### src/rtl/vga_pkg.sv
// Shared VGA/VRAM constants and the write-scheduler state type.
// The VRAM instantiation and the write scheduler both size themselves from here.
package vga_pkg;

  localparam int DATA_WIDTH         = 16;
  localparam int VRAM_DEPTH         = 4800;
  localparam int VRAM_ADDRESS_WIDTH = $clog2(VRAM_DEPTH);

  typedef enum logic {
    IDLE  = 1'b0,
    CLEAR = 1'b1
  } vram_sched_state_t;

endpackage

### src/rtl/rr_arbiter_2.sv
// Two-way round-robin arbiter: combinational one-hot grant, registered preference pointer.
// The pointer flips to the loser after every grant so neither side can be starved.
module rr_arbiter_2 (
  input  logic       clk,
  input  logic       rst_n,
  input  logic [1:0] req,
  output logic [1:0] grant
);

  logic ptr_q, ptr_d;

  // NOTE: combinational blocks use blocking '=' and assign every output a default first, so no latch is inferred.
  always_comb begin
    grant = 2'b00;
    if (req[ptr_q]) begin
      grant[ptr_q] = 1'b1;
    end else if (req[~ptr_q]) begin
      grant[~ptr_q] = 1'b1;
    end
  end

  always_comb begin
    ptr_d = ptr_q;
    if (grant[0]) begin
      ptr_d = 1'b1;
    end else if (grant[1]) begin
      ptr_d = 1'b0;
    end
  end

  // NOTE: state registers use non-blocking '<=' so every flop samples pre-edge values.
  always_ff @(posedge clk or negedge rst_n) begin
    if (!rst_n) begin
      ptr_q <= 1'b0;
    end else begin
      ptr_q <= ptr_d;
    end
  end

endmodule

### src/rtl/vram_write_scheduler.sv
// VRAM port-A write scheduler: round-robin between two word writers plus a full-screen clear engine.
// All port-A pins are registered; a handshake in cycle N drives the port in cycle N+1.
module vram_write_scheduler #(
  parameter int DATA_WIDTH = vga_pkg::DATA_WIDTH,
  parameter int DATA_DEPTH = vga_pkg::VRAM_DEPTH,
  parameter int ADDR_WIDTH = $clog2(DATA_DEPTH),
  parameter bit BLANK_ONLY = 1'b1
) (
  input  logic                       i_clk,
  input  logic                       i_resetn,
  input  logic                       i_vblank,
  input  logic [1:0]                 i_req_valid,
  output logic [1:0]                 o_req_ready,
  input  logic [1:0][ADDR_WIDTH-1:0] i_req_addr,
  input  logic [1:0][DATA_WIDTH-1:0] i_req_data,
  input  logic                       i_clear_start,
  input  logic [DATA_WIDTH-1:0]      i_clear_pattern,
  output logic                       o_clear_busy,
  output logic                       o_clear_done,
  output logic                       o_addr_err,
  output logic                       o_ena,
  output logic                       o_wea,
  output logic [ADDR_WIDTH-1:0]      o_addra,
  output logic [DATA_WIDTH-1:0]      o_dia
);

  localparam logic [ADDR_WIDTH:0]   DEPTH_EXT = (ADDR_WIDTH+1)'(DATA_DEPTH);
  localparam logic [ADDR_WIDTH-1:0] LAST_ADDR = ADDR_WIDTH'(DATA_DEPTH - 1);

  vga_pkg::vram_sched_state_t state_q, state_d;
  logic [ADDR_WIDTH-1:0] cnt_q, cnt_d;
  logic [DATA_WIDTH-1:0] pattern_q, pattern_d;
  logic                  ena_q, ena_d;
  logic [ADDR_WIDTH-1:0] addra_q, addra_d;
  logic [DATA_WIDTH-1:0] dia_q, dia_d;
  logic                  done_q, done_d;
  logic                  err_q, err_d;

  logic                  window;
  logic                  arb_en;
  logic [1:0]            grant;
  logic [ADDR_WIDTH-1:0] sel_addr;
  logic [DATA_WIDTH-1:0] sel_data;

  assign window = !BLANK_ONLY || i_vblank;

  // Requesters only compete in IDLE with the window open; a clear start wins its cycle outright.
  assign arb_en = i_resetn && (state_q == vga_pkg::IDLE) && window && !i_clear_start;

  rr_arbiter_2 u_arb (
    .clk   (i_clk),
    .rst_n (i_resetn),
    .req   (i_req_valid & {2{arb_en}}),
    .grant (grant)
  );

  assign sel_addr = i_req_addr[grant[1]];
  assign sel_data = i_req_data[grant[1]];

  always_comb begin
    state_d   = state_q;
    cnt_d     = cnt_q;
    pattern_d = pattern_q;
    ena_d     = 1'b0;
    addra_d   = addra_q;
    dia_d     = dia_q;
    done_d    = 1'b0;
    err_d     = 1'b0;
    case (state_q)
      vga_pkg::IDLE: begin
        if (i_clear_start) begin
          pattern_d = i_clear_pattern;
          cnt_d     = '0;
          state_d   = vga_pkg::CLEAR;
        end else if (|grant) begin
          // Out-of-range words are consumed so the requester never stalls, but never reach the BRAM.
          if ({1'b0, sel_addr} < DEPTH_EXT) begin
            ena_d   = 1'b1;
            addra_d = sel_addr;
            dia_d   = sel_data;
          end else begin
            err_d = 1'b1;
          end
        end
      end
      vga_pkg::CLEAR: begin
        if (window) begin
          ena_d   = 1'b1;
          addra_d = cnt_q;
          dia_d   = pattern_q;
          if (cnt_q == LAST_ADDR) begin
            state_d = vga_pkg::IDLE;
            done_d  = 1'b1;
          end else begin
            cnt_d = cnt_q + 1'b1;
          end
        end
      end
    endcase
  end

  always_ff @(posedge i_clk or negedge i_resetn) begin
    if (!i_resetn) begin
      state_q   <= vga_pkg::IDLE;
      cnt_q     <= '0;
      pattern_q <= '0;
      ena_q     <= 1'b0;
      addra_q   <= '0;
      dia_q     <= '0;
      done_q    <= 1'b0;
      err_q     <= 1'b0;
    end else begin
      state_q   <= state_d;
      cnt_q     <= cnt_d;
      pattern_q <= pattern_d;
      ena_q     <= ena_d;
      addra_q   <= addra_d;
      dia_q     <= dia_d;
      done_q    <= done_d;
      err_q     <= err_d;
    end
  end

  assign o_req_ready  = grant;
  assign o_clear_busy = (state_q == vga_pkg::CLEAR);
  assign o_clear_done = done_q;
  assign o_addr_err   = err_q;
  assign o_ena        = ena_q;
  assign o_wea        = ena_q;
  assign o_addra      = addra_q;
  assign o_dia        = dia_q;

endmodule

### config.mk
export PLATFORM = asap7
export DESIGN_NAME = vram_write_scheduler
export DESIGN_NICKNAME = d
export VERILOG_FILES = /design/src/rtl/vga_pkg.sv /design/src/rtl/rr_arbiter_2.sv /design/src/rtl/vram_write_scheduler.sv
export SDC_FILE = /design/constraint.sdc
export NUM_CORES = 1
export LEC_CHECK = 0
export BUFFER_PORTS_ARGS = -buffer_cell BUFx2_ASAP7_75t_R
export CAP_MARGIN = 40
export CELL_PAD_IN_SITES_DETAIL_PLACEMENT = 1
export CELL_PAD_IN_SITES_GLOBAL_PLACEMENT = 2
export CORE_ASPECT_RATIO = 1.25
export CORE_MARGIN = 2
export CORE_UTILIZATION = 37
export CORNER = BC
export CTS_BUF_LIST = BUFx16f_ASAP7_75t_R
export DETAILED_ROUTE_END_ITERATION = 7
export PLACE_DENSITY_LB_ADDON = 0.2
export SYNTH_ARGS = -nofsm -noshare
export SYNTH_HDL_FRONTEND = slang
export SYNTH_SLANG_ARGS = --single-unit
### constraint.sdc
# times in ps, capacitances in fF
create_clock -name i_clk -period 686 [get_ports i_clk]
set_input_delay 102.9 -clock i_clk [delete_from_list [all_inputs] [get_ports i_clk]]
set_output_delay 102.9 -clock i_clk [all_outputs]
set_load 2 [all_outputs]
==> metrics.md, run 1 <==
| Metric | Value |
|---|---|
| Outcome | complete, no violations |
| Clk pin slew, worst setup/hold paths | 8 ps |
| Yosys warnings | 1 |
| Slew Limit Fails | 0 |
| Max_cap viols | 0 |
| Total negative setup slack | 0 ps |
| Critical path peak fanout | 34 |
| Hpwl dp | ~1.1 mm |
| Post-cts gate resize count | 0 |
| Crit path DAT | ~520 ps |
| Routed Antenna Nets | 0 |
| Period Utilization, post-route | 72.03% |
| Hold crit path type | flop to flop |
| # DRC | 0 |
| Main synth FF type | DFFASRHQNx1 |
| RD Place Congestion | 0.5475 |
| Core Area | ~140 um2 |
| CTS Buffer Depth | 2 |
| First-pass GRT wire length | around 2.2 mm |
| CP startpoint kind | flop |
| Num rows | just under 50 |
| Cells after Synth | between 300 and 400 |
| CTS buffer count | 9 |
| Crit path capture type | flop |
| Via density per instance | approximately 6.4 |
| Cell Area, Synth | 53.79 um2 |
| Post-synth ARST share | 100.0% |
| TritonRoute pass-1 iters | 4 |
| CTS tree | built |
| N_diodes | 0 |
| Postcts setup bufs | 0 |
| Seq cells post-synth | 63 |
| Die height | between 15 and 20 um |
| Clock Skew | between 3 and 4 ps |
| Highest clock rate | between 2 and 2.5 GHz |
| Final instance area | between 60 and 70 um2 |
| Port Buf Inserts | about 120 |
| CP required | just over 700 ps |
| Crit Path Category | flop to flop |
| Tmin final | 494.1 ps |
| Fin nets | 628 |
| Starting Density | around two fifths |
| Share of layout cells above drive strength 1 | 34.36% |
| Sequential area share after synthesis | ~44% |
| Fill count | approximately 1000 |
| Non-filler cells, final | 651 |
| Die width | about 15 um |
| Largest net degree at the start of global routing | ~40 |
| Finished Core Util | 48.79% |
| M3 Routed Length | about 720 um |
| H-Tree Depth | 3 |
| DRT M2 WL | between 400 and 500 um |
| Total Routing Usage GR | about 6.8% |
| Avg Cell Area, Syn | approximately 0.14 um2 |
| WL M4 | between 100 and 150 um |
| Unique masters post-synth | 28 |
| Seq. cell area | approximately 24 um2 |
| Placed inst area | between 60 and 70 um2 |
| Hold_buf cts | 0 |
| Slew @ Worst Pin | 177.3 ps |
| Wirelength per Cell | around 2.2 um |
| Gr ovfl total | 0 |
| Die area | approximately 260 um2 |
| Worst skew pair latency | between 30 and 40 ps |
| I/O pins | roughly 120 |
| Root buffer cell | BUFx16f |
| RSZ-0062 raised after global routing | false |
| Vias in the first global route | between 4000 and 5000 |
| Iteration-0 DRC Markers | ~120 |
| Area growth from synthesis to layout | 28.33% |
| PwrDens | between 7000 and 8000 nW/um2 |
| P_leak | ~35 nW |
| Multi-input gate area | around 24 um2 |
| Post-Route WL | 1.439 mm |
| Rel. slew slack | ~45% |
| Commonest non-fill, non-tap cells in the layout | BUFx2 (115), INVx1 (73), DFFASRHQNx1 (63), TIEHIx1 (63), NAND2x1 (35) |
| Final hold vios | 0 |
| Peak VDD IR | between 4 and 5 mV |
| Cell count after placement | roughly 640 |
| Commonest non-fill, non-tap cell in the layout | BUFx2 |
| Vias | about 4200 |
| Clk sinks | 63 |
| Final number of setup-violating endpoints | 0 |
[per-layer routing]
layer  track usage [%]  vias to the layer above  share of wire (%)
M7                   0                        -                  0
M2               12.87                     2282                 35
M5               3.097                        2                6.5
M3               14.36                      221                 50
M6                   0                        0                  0
M1                   -                     1569                  -
M4               2.907                       79                8.9
[metrics by stage]
stage                     setup slack, ps  hold WS (ps)  power [W]
final                               191.9         38.11  0.0004970
after global routing                174.0         39.33  0.0005131
after CTS                           196.6         38.44  0.0005009
after detailed placement            200.5         38.23  0.0003131
after global placement              209.2         37.93  0.0003109
after floorplan                     397.3         36.89  0.0002725
[synthesized netlist by cell type, types with 3 or more instances]
library cell	instances	area, um2
AO221x1	29	4.228
BUFx6f	3	0.4374
BUFx3	3	0.2624
BUFx2	25	1.823
DFFASRHQNx1	63	23.88
XOR2x2	3	0.4811
NAND2x1	35	3.062
AND3x1	10	0.8748
AND2x2	9	0.7873
XNOR2x2	3	0.4811
OR3x1	7	0.6124
OAI21x1	34	3.966
INVx1	71	3.106
OA211x2	31	3.616
AO21x1	26	2.274
OA21x2	3	0.3062
NOR2x1	17	1.487
[state kept, by name, indices dropped and copies added, names as in the netlist]
signal,cells
pattern_q,16
o_clear_done,1
u_arb.ptr_q,1
o_dia,16
o_clear_busy,1
o_ena,1
cnt_q,13
o_addr_err,1
o_addra,13
[cells by family after synthesis]
family          synth area share (%)
compound gates                 28.92
xor+xnor                       1.789
buf+inv                        10.71
flops                          44.40
other cells                  0.08132
simple gates                   14.10
[power by group]
group          internal [W]  switching [W]  total, W
Combinational     0.0000666      0.0000549  0.000122
Sequential         0.000158      0.0000304  0.000188
Clock              0.000122      0.0000651  0.000187
[final timing paths]
kind                                        startpoint  slack [ps]                       end  cells after the start
worst min-delay path              o_dia[9]$_DFFE_PN0P_          38      o_dia[9]$_DFFE_PN0P_                      1
max in group asynchronous                     i_resetn         546     o_dia[12]$_DFFE_PN0P_                      3
worst min register to register    o_dia[9]$_DFFE_PN0P_          38      o_dia[9]$_DFFE_PN0P_                      1
min in group asynchronous                     i_resetn          85  pattern_q[3]$_DFFE_PN0P_                      2
worst max register to register  o_clear_busy$_DFF_PN0_         192      o_dia[4]$_DFFE_PN0P_                      6
worst max-delay path            o_clear_busy$_DFF_PN0_         192      o_dia[4]$_DFFE_PN0P_                      6
[critical path, stage by stage, from the launching register on]
cell	delay [ps]
DFFASRHQNx1	104
INVx2	59
OR5x2	83
OR3x1	36
AO21x1	69
NAND2x2	89
OAI21x1	15
[area by class of cell]
type | instances | area share (%)
repair buffers | 118 | 12.86
tie cells | 63 | 3.992
clock buffers | 9 | 4.183
inverters | 73 | 4.689
well taps | 98 | 4.140
clock inverters | 7 | 0.5915
flip-flops and latches | 63 | 34.60
multi-input cells | 220 | 34.94
Note: power is estimated with default switching activity, not from simulation.
==> run 2: changes to the inputs <==
- CORE_UTILIZATION: 37 -> 34
- clock period: 686 -> 470 ps (I/O delays scaled with it)
==> metrics.md, run 2 (synthesis gave the netlist of run 1 again) <==
| Metric | Value |
|---|---|
| Die width | roughly 15 um |
| RD Place Congestion | roughly 0.54 |
| Finished Core Util | between 40% and 50% |
| Root buffer cell | BUFx16f |
| Clk pin slew, worst setup/hold paths | 8 ps |
| Die height | ~18 um |
| Commonest non-fill, non-tap cells in the layout | BUFx2 (115), INVx1 (72), DFFASRHQNx1 (63), TIEHIx1 (63), NAND2x1 (35) |
| CTS tree | built |
| Hold Slack | 38.09 ps |
| Final WS setup | about 150 ps |
| CP required | ~500 ps |
| Vias | 4204 |
| Iteration-0 DRC Markers | 87 |
| Crit path max-delay family | simple AND/OR/NAND/NOR gates |
| Highest clock rate | between 3 and 4 GHz |
| Total negative setup slack | 0 ps |
| Critical path's slowest cell | OR5x2 |
| Crit Path Category | flop to flop |
| Num rows | between 50 and 60 |
| Total Routing Usage GR | 6.512% |
| CTS Buffer Depth | 2 |
| Period Utilization, post-route | between 60% and 70% |
| Area growth from synthesis to layout | 29.03% |
| Wirelength per Cell | 2.251 um |
| N_diodes | 0 |
| Seq. cell area | 23.88 um2 |
| Fill count | approximately 1100 |
| Share of layout cells above drive strength 1 | about a third |
| Post-cts gate resize count | 0 |
| Clock Skew | between 3 and 4 ps |
| Tmin final | approximately 320 ps |
| Multi-input gate area | roughly 24 um2 |
| H-Tree Depth | 3 |
| Commonest non-fill, non-tap cell in the layout | BUFx2 |
| Vias in the first global route | around 4100 |
| Core Area | 153.9 um2 |
| Rel. slew slack | 57.34% |
| Crit path DAT | between 300 and 400 ps |
| CTS buffer count | 9 |
| Clk sinks | 63 |
| Buffers & Inverters on Critical Path | 2 |
| Hold crit path type | flop to flop |
| Post-Place Setup Slack | around 140 ps |
| Final hold vios | 0 |
| I/O pins | about 120 |
| Total power | between 0.0007 and 0.0008 W |
| Max_cap viols | 0 |
| CP startpoint kind | flop |
| Postcts setup bufs | 0 |
| Via density per instance | 6.389 |
| Critical path peak fanout | 32 |
| Die area | between 200 and 300 um2 |
| Slew Limit Fails | 0 |
| TritonRoute pass-1 iters | 4 |
| Crit path capture type | flop |
| Critical-path cell list | INVx2, OR5x2, OR3x1, AO21x1, BUFx3, AO221x1, OAI21x1 |
| First-pass GRT wire length | about 2.2 mm |
| Final number of setup-violating endpoints | 0 |
| Max stage delay on crit path | 76 ps |
| Routed Antenna Nets | 0 |
| Hold_buf cts | 0 |
| Worst skew pair latency | between 30 and 40 ps |
| P_leak | around 35 nW |
| Slew @ Worst Pin | about 140 ps |
| Starting Density | a little over a third |
| Fin nets | about 630 |
| Largest net degree at the start of global routing | 40 |
| Post-Route WL | between 1 and 1.5 mm |
| Gr ovfl total | 0 |
| Port Buf Inserts | 115 |
| Outcome | complete, no violations |
| RSZ-0062 raised after global routing | false |
| Hpwl dp | roughly 1.2 mm |
| PwrDens | 10420 nW/um2 |
| Peak VDD IR | about 4.4 mV |
| # DRC | 0 |
-- run 2: where the power goes --
part / total, W / internal [W] / leakage, nW / switching, W
logic: 0.000176 / 0.0000969 / 23.9 / 0.0000791
registers: 0.000276 / 0.000230 / 7.73 / 0.0000455
clock network: 0.000271 / 0.000178 / 3.16 / 0.0000936
total: 0.000723 / 0.000505 / 34.8 / 0.000218
-- run 2: through the flow --
step | area (um2) | std cells
global placement | 65.79 | 641
detailed placement | 66.11 | 642
CTS | 69.40 | 658
finish | 69.40 | 658
floorplan | 56.50 | 450
global route | 69.40 | 658
-- run 2: path summary, 6_finish.rpt --
kind | start | to | slack [ps] | cells past startpoint
worst min register to register | o_dia[8]$_DFFE_PN0P_ | o_dia[8]$_DFFE_PN0P_ | 38 | 1
max in group asynchronous | i_resetn | o_addra[1]$_DFFE_PN0P_ | 357 | 3
worst max register to register | o_clear_busy$_DFF_PN0_ | o_dia[2]$_DFFE_PN0P_ | 150 | 7
worst max-delay path | o_clear_busy$_DFF_PN0_ | o_dia[2]$_DFFE_PN0P_ | 150 | 7
worst min-delay path | o_dia[8]$_DFFE_PN0P_ | o_dia[8]$_DFFE_PN0P_ | 38 | 1
min in group asynchronous | i_resetn | o_dia[2]$_DFFE_PN0P_ | 50 | 2
-- run 2: final cells by class --
cell class / instances / area share (%)
sequential: 63 / 34.41
inverter: 73 / 4.664
clock buffer: 9 / 4.160
tie: 63 / 3.971
timing repair buffer: 121 / 13.17
clock inverter: 7 / 0.5882
tap: 102 / 4.286
multi-input combinational: 220 / 34.75
-- run 2: per-layer routing --
layer  GRT usage (%)  routed length (um)
M4             3.099                 144
M7                 0                   0
M3             13.40                 731
M5             2.872                 101
M2             12.46                 504
M6                 0                   0
-- run 2: worst register-to-register path, stage delays in order (launching register included) --
cell and delay (ps):
DFFASRHQNx1 44, INVx2 32, OR5x2 77, OR3x1 47, AO21x1 26, BUFx3 31, AO221x1 40, OAI21x1 7
==> run 3: changes to the inputs <==
- CORE_UTILIZATION: 34 -> 31
- clock period: 470 -> 272 ps (I/O delays scaled with it)
==> metrics.md, run 3 (synthesis gave the netlist of run 1 again) <==
| Metric | Value |
|---|---|
| Hpwl dp | about 1.2 mm |
| Hold_buf cts | 0 |
| Clk pin slew, worst setup/hold paths | around 8 ps |
| Iteration-0 DRC Markers | 92 |
| Sequential Power Share | 37.9% |
| Period Utilization, post-route | 90.31% |
| Commonest non-fill, non-tap cell in the layout | BUFx2 |
| Die height | 18.73 um |
| Critical path peak fanout | 19 |
| Slew @ Worst Pin | between 100 and 150 ps |
| Hold Slack | 16.34 ps |
| Setup crit end | o_dia[10]$_DFFE_PN0P_ |
| Switching Share | 30.03% |
| Max stage delay on crit path | approximately 46 ps |
| P_leak | between 30 and 40 nW |
| R2r endpoint | o_dia[10]$_DFFE_PN0P_ |
| RSZ-0062 raised after global routing | false |
| TritonRoute pass-1 iters | 4 |
| Worst reg-to-reg path cell count | 7 |
| Reg-to-reg slack, setup | around 26 ps |
| Crit path DAT | between 200 and 300 ps |
| Final number of setup-violating endpoints | 0 |
| Die width | 15.78 um |
| Post-Route WL | around 1.5 mm |
| Tmin final | 245.6 ps |
| Max_cap viols | 0 |
| Highest clock rate | about 4.1 GHz |
| Via density per instance | just over 6 |
| Largest net degree at the start of global routing | 64 |
| I/O pins | 116 |
| Share of layout cells above drive strength 1 | 35.29% |
| Routed Antenna Nets | 0 |
| Num rows | 53 |
| Reg2Reg Launch Point | u_arb.ptr_q$_DFFE_PN0P_ |
| Critical path's slowest cell | OR5x2 |
| Clock Skew | approximately 3.8 ps |
| Root buffer cell | BUFx16f |
| First-pass GRT wire length | around 2.3 mm |
| Hold crit path type | input pin to flop |
| Switching power | around 0.00037 W |
| H-Tree Depth | 3 |
| Total Routing Usage GR | roughly 6% |
| CTS tree | built |
| Area growth from synthesis to layout | 29.82% |
| Rel. slew slack | 67.56% |
| Crit path capture type | flop |
| CP startpoint kind | flop |
| Core Area | around 170 um2 |
| CP startpoint | u_arb.ptr_q$_DFFE_PN0P_ |
| PwrDens | 17850 nW/um2 |
| Postcts setup bufs | 0 |
| CTS buffer count | 9 |
| Gr ovfl total | 0 |
| Worst skew pair latency | roughly 38 ps |
| CTS Buffer Depth | 2 |
| Outcome | complete, no violations |
| Clk sinks | 63 |
| Crit Path Category | flop to flop |
| Wirelength per Cell | 2.214 um |
| Clk pwr share | roughly 38% |
| Starting Density | between 30% and 40% |
| Die area | 295.5 um2 |
| Vias | slightly above 4000 |
| Vias in the first global route | roughly 4100 |
| Slew Limit Fails | 0 |
| # DRC | 0 |
| Pint | 0.0008718 W |
| Commonest non-fill, non-tap cells in the layout | BUFx2 (115), INVx1 (73), DFFASRHQNx1 (63), TIEHIx1 (63), NAND2x1 (35) |
| CP required | roughly 300 ps |
| Final hold vios | 0 |
| Total negative setup slack | 0 ps |
| Port Buf Inserts | 115 |
| Post-cts gate resize count | 0 |
| N_diodes | 0 |
| Peak VDD IR | ~4.4 mV |
| Fin nets | 636 |
| Logic pwr share | about 25% |
| Critical-path cell list | AND2x2, OR5x2, OR3x1, AO21x1, BUFx3, AO221x1, OAI21x1 |
| RD Place Congestion | roughly 0.54 |
[run 3: cell types whose count changed in the layout (fill, tap and decap cells not counted)]
| cell | previous run | this run |
|---|---|---|
| INVx2 | 6 | 5 |
| INVx1 | 72 | 73 |
| BUFx16f | 10 | 9 |
| BUFx3 | 5 | 9 |
| BUFx6f | 0 | 2 |
[run 3: worst min path at each step]
stage | depth (start not counted) | to | slack [ps] | from
3_3_place_gp | 1 | o_dia[4]$_DFFE_PN0P_ | 38 | o_dia[4]$_DFFE_PN0P_
6_report | 2 | pattern_q[4]$_DFFE_PN0P_ | 16 | i_clear_pattern[4]
4_1_cts | 2 | pattern_q[4]$_DFFE_PN0P_ | 16 | i_clear_pattern[4]
5_1_grt | 2 | pattern_q[1]$_DFFE_PN0P_ | 16 | i_clear_pattern[1]
2_1_floorplan | 0 | cnt_q[0]$_DFFE_PN0P_ | 24 | i_resetn
3_5_place_dp | 1 | o_addra[7]$_DFFE_PN0P_ | 38 | o_addra[7]$_DFFE_PN0P_
[run 3: cell type report]
| cell class | instances | area, um2 |
|---|---|---|
| Inverter | 73 | 3.237 |
| Sequential cell | 63 | 23.88 |
| Tie cell | 63 | 2.756 |
| Clock buffer | 9 | 2.887 |
| Timing Repair Buffer | 126 | 9.462 |
| Fill cell | 1094 | 97.86 |
| Tap cell | 106 | 3.091 |
| Clock inverter | 7 | 0.3937 |
| Multi-Input combinational cell | 220 | 24.12 |
[run 3: power groups by stage]
stage                     combinational (W)  clock (W)  sequential (W)
after floorplan                    0.000229          0        0.000459
after global placement             0.000306          0        0.000479
after detailed placement           0.000308          0        0.000479
after CTS                          0.000309   0.000473        0.000475
after global routing               0.000323   0.000488        0.000478
final                              0.000305   0.000468        0.000473
[run 3: worst max-delay path: cells and delay by family, from the launching register on]
family / cells / cell delay [ps]
and+or+nand+nor: 3 / 92
buffers and inverters: 1 / 29
AOI/OAI and AO/OA: 3 / 61
DFF: 1 / 44
[run 3: stage by stage]
step / utilization, % / std cells / instance area [um2] / setup WS [ps] / total power [W]
2_1_floorplan: - / 450 / 56.50 / 43.17 / 0.0006873
3_3_place_gp: 39.68 / 651 / 66.54 / 26.82 / 0.0007850
3_5_place_dp: 39.68 / 651 / 66.54 / 23.55 / 0.0007873
4_1_cts: 41.64 / 667 / 69.82 / 26.81 / 0.001257
5_1_grt: 41.64 / 667 / 69.82 / 19.78 / 0.001289
6_report: 41.64 / 667 / 69.82 / 26.36 / 0.001246
[run 3: layer usage]
metal	GRT usage [%]	routed length [um]
M7	0	0
M3	12.33	715
M5	2.807	104
M6	0	0
M4	2.644	130
M2	12.17	527
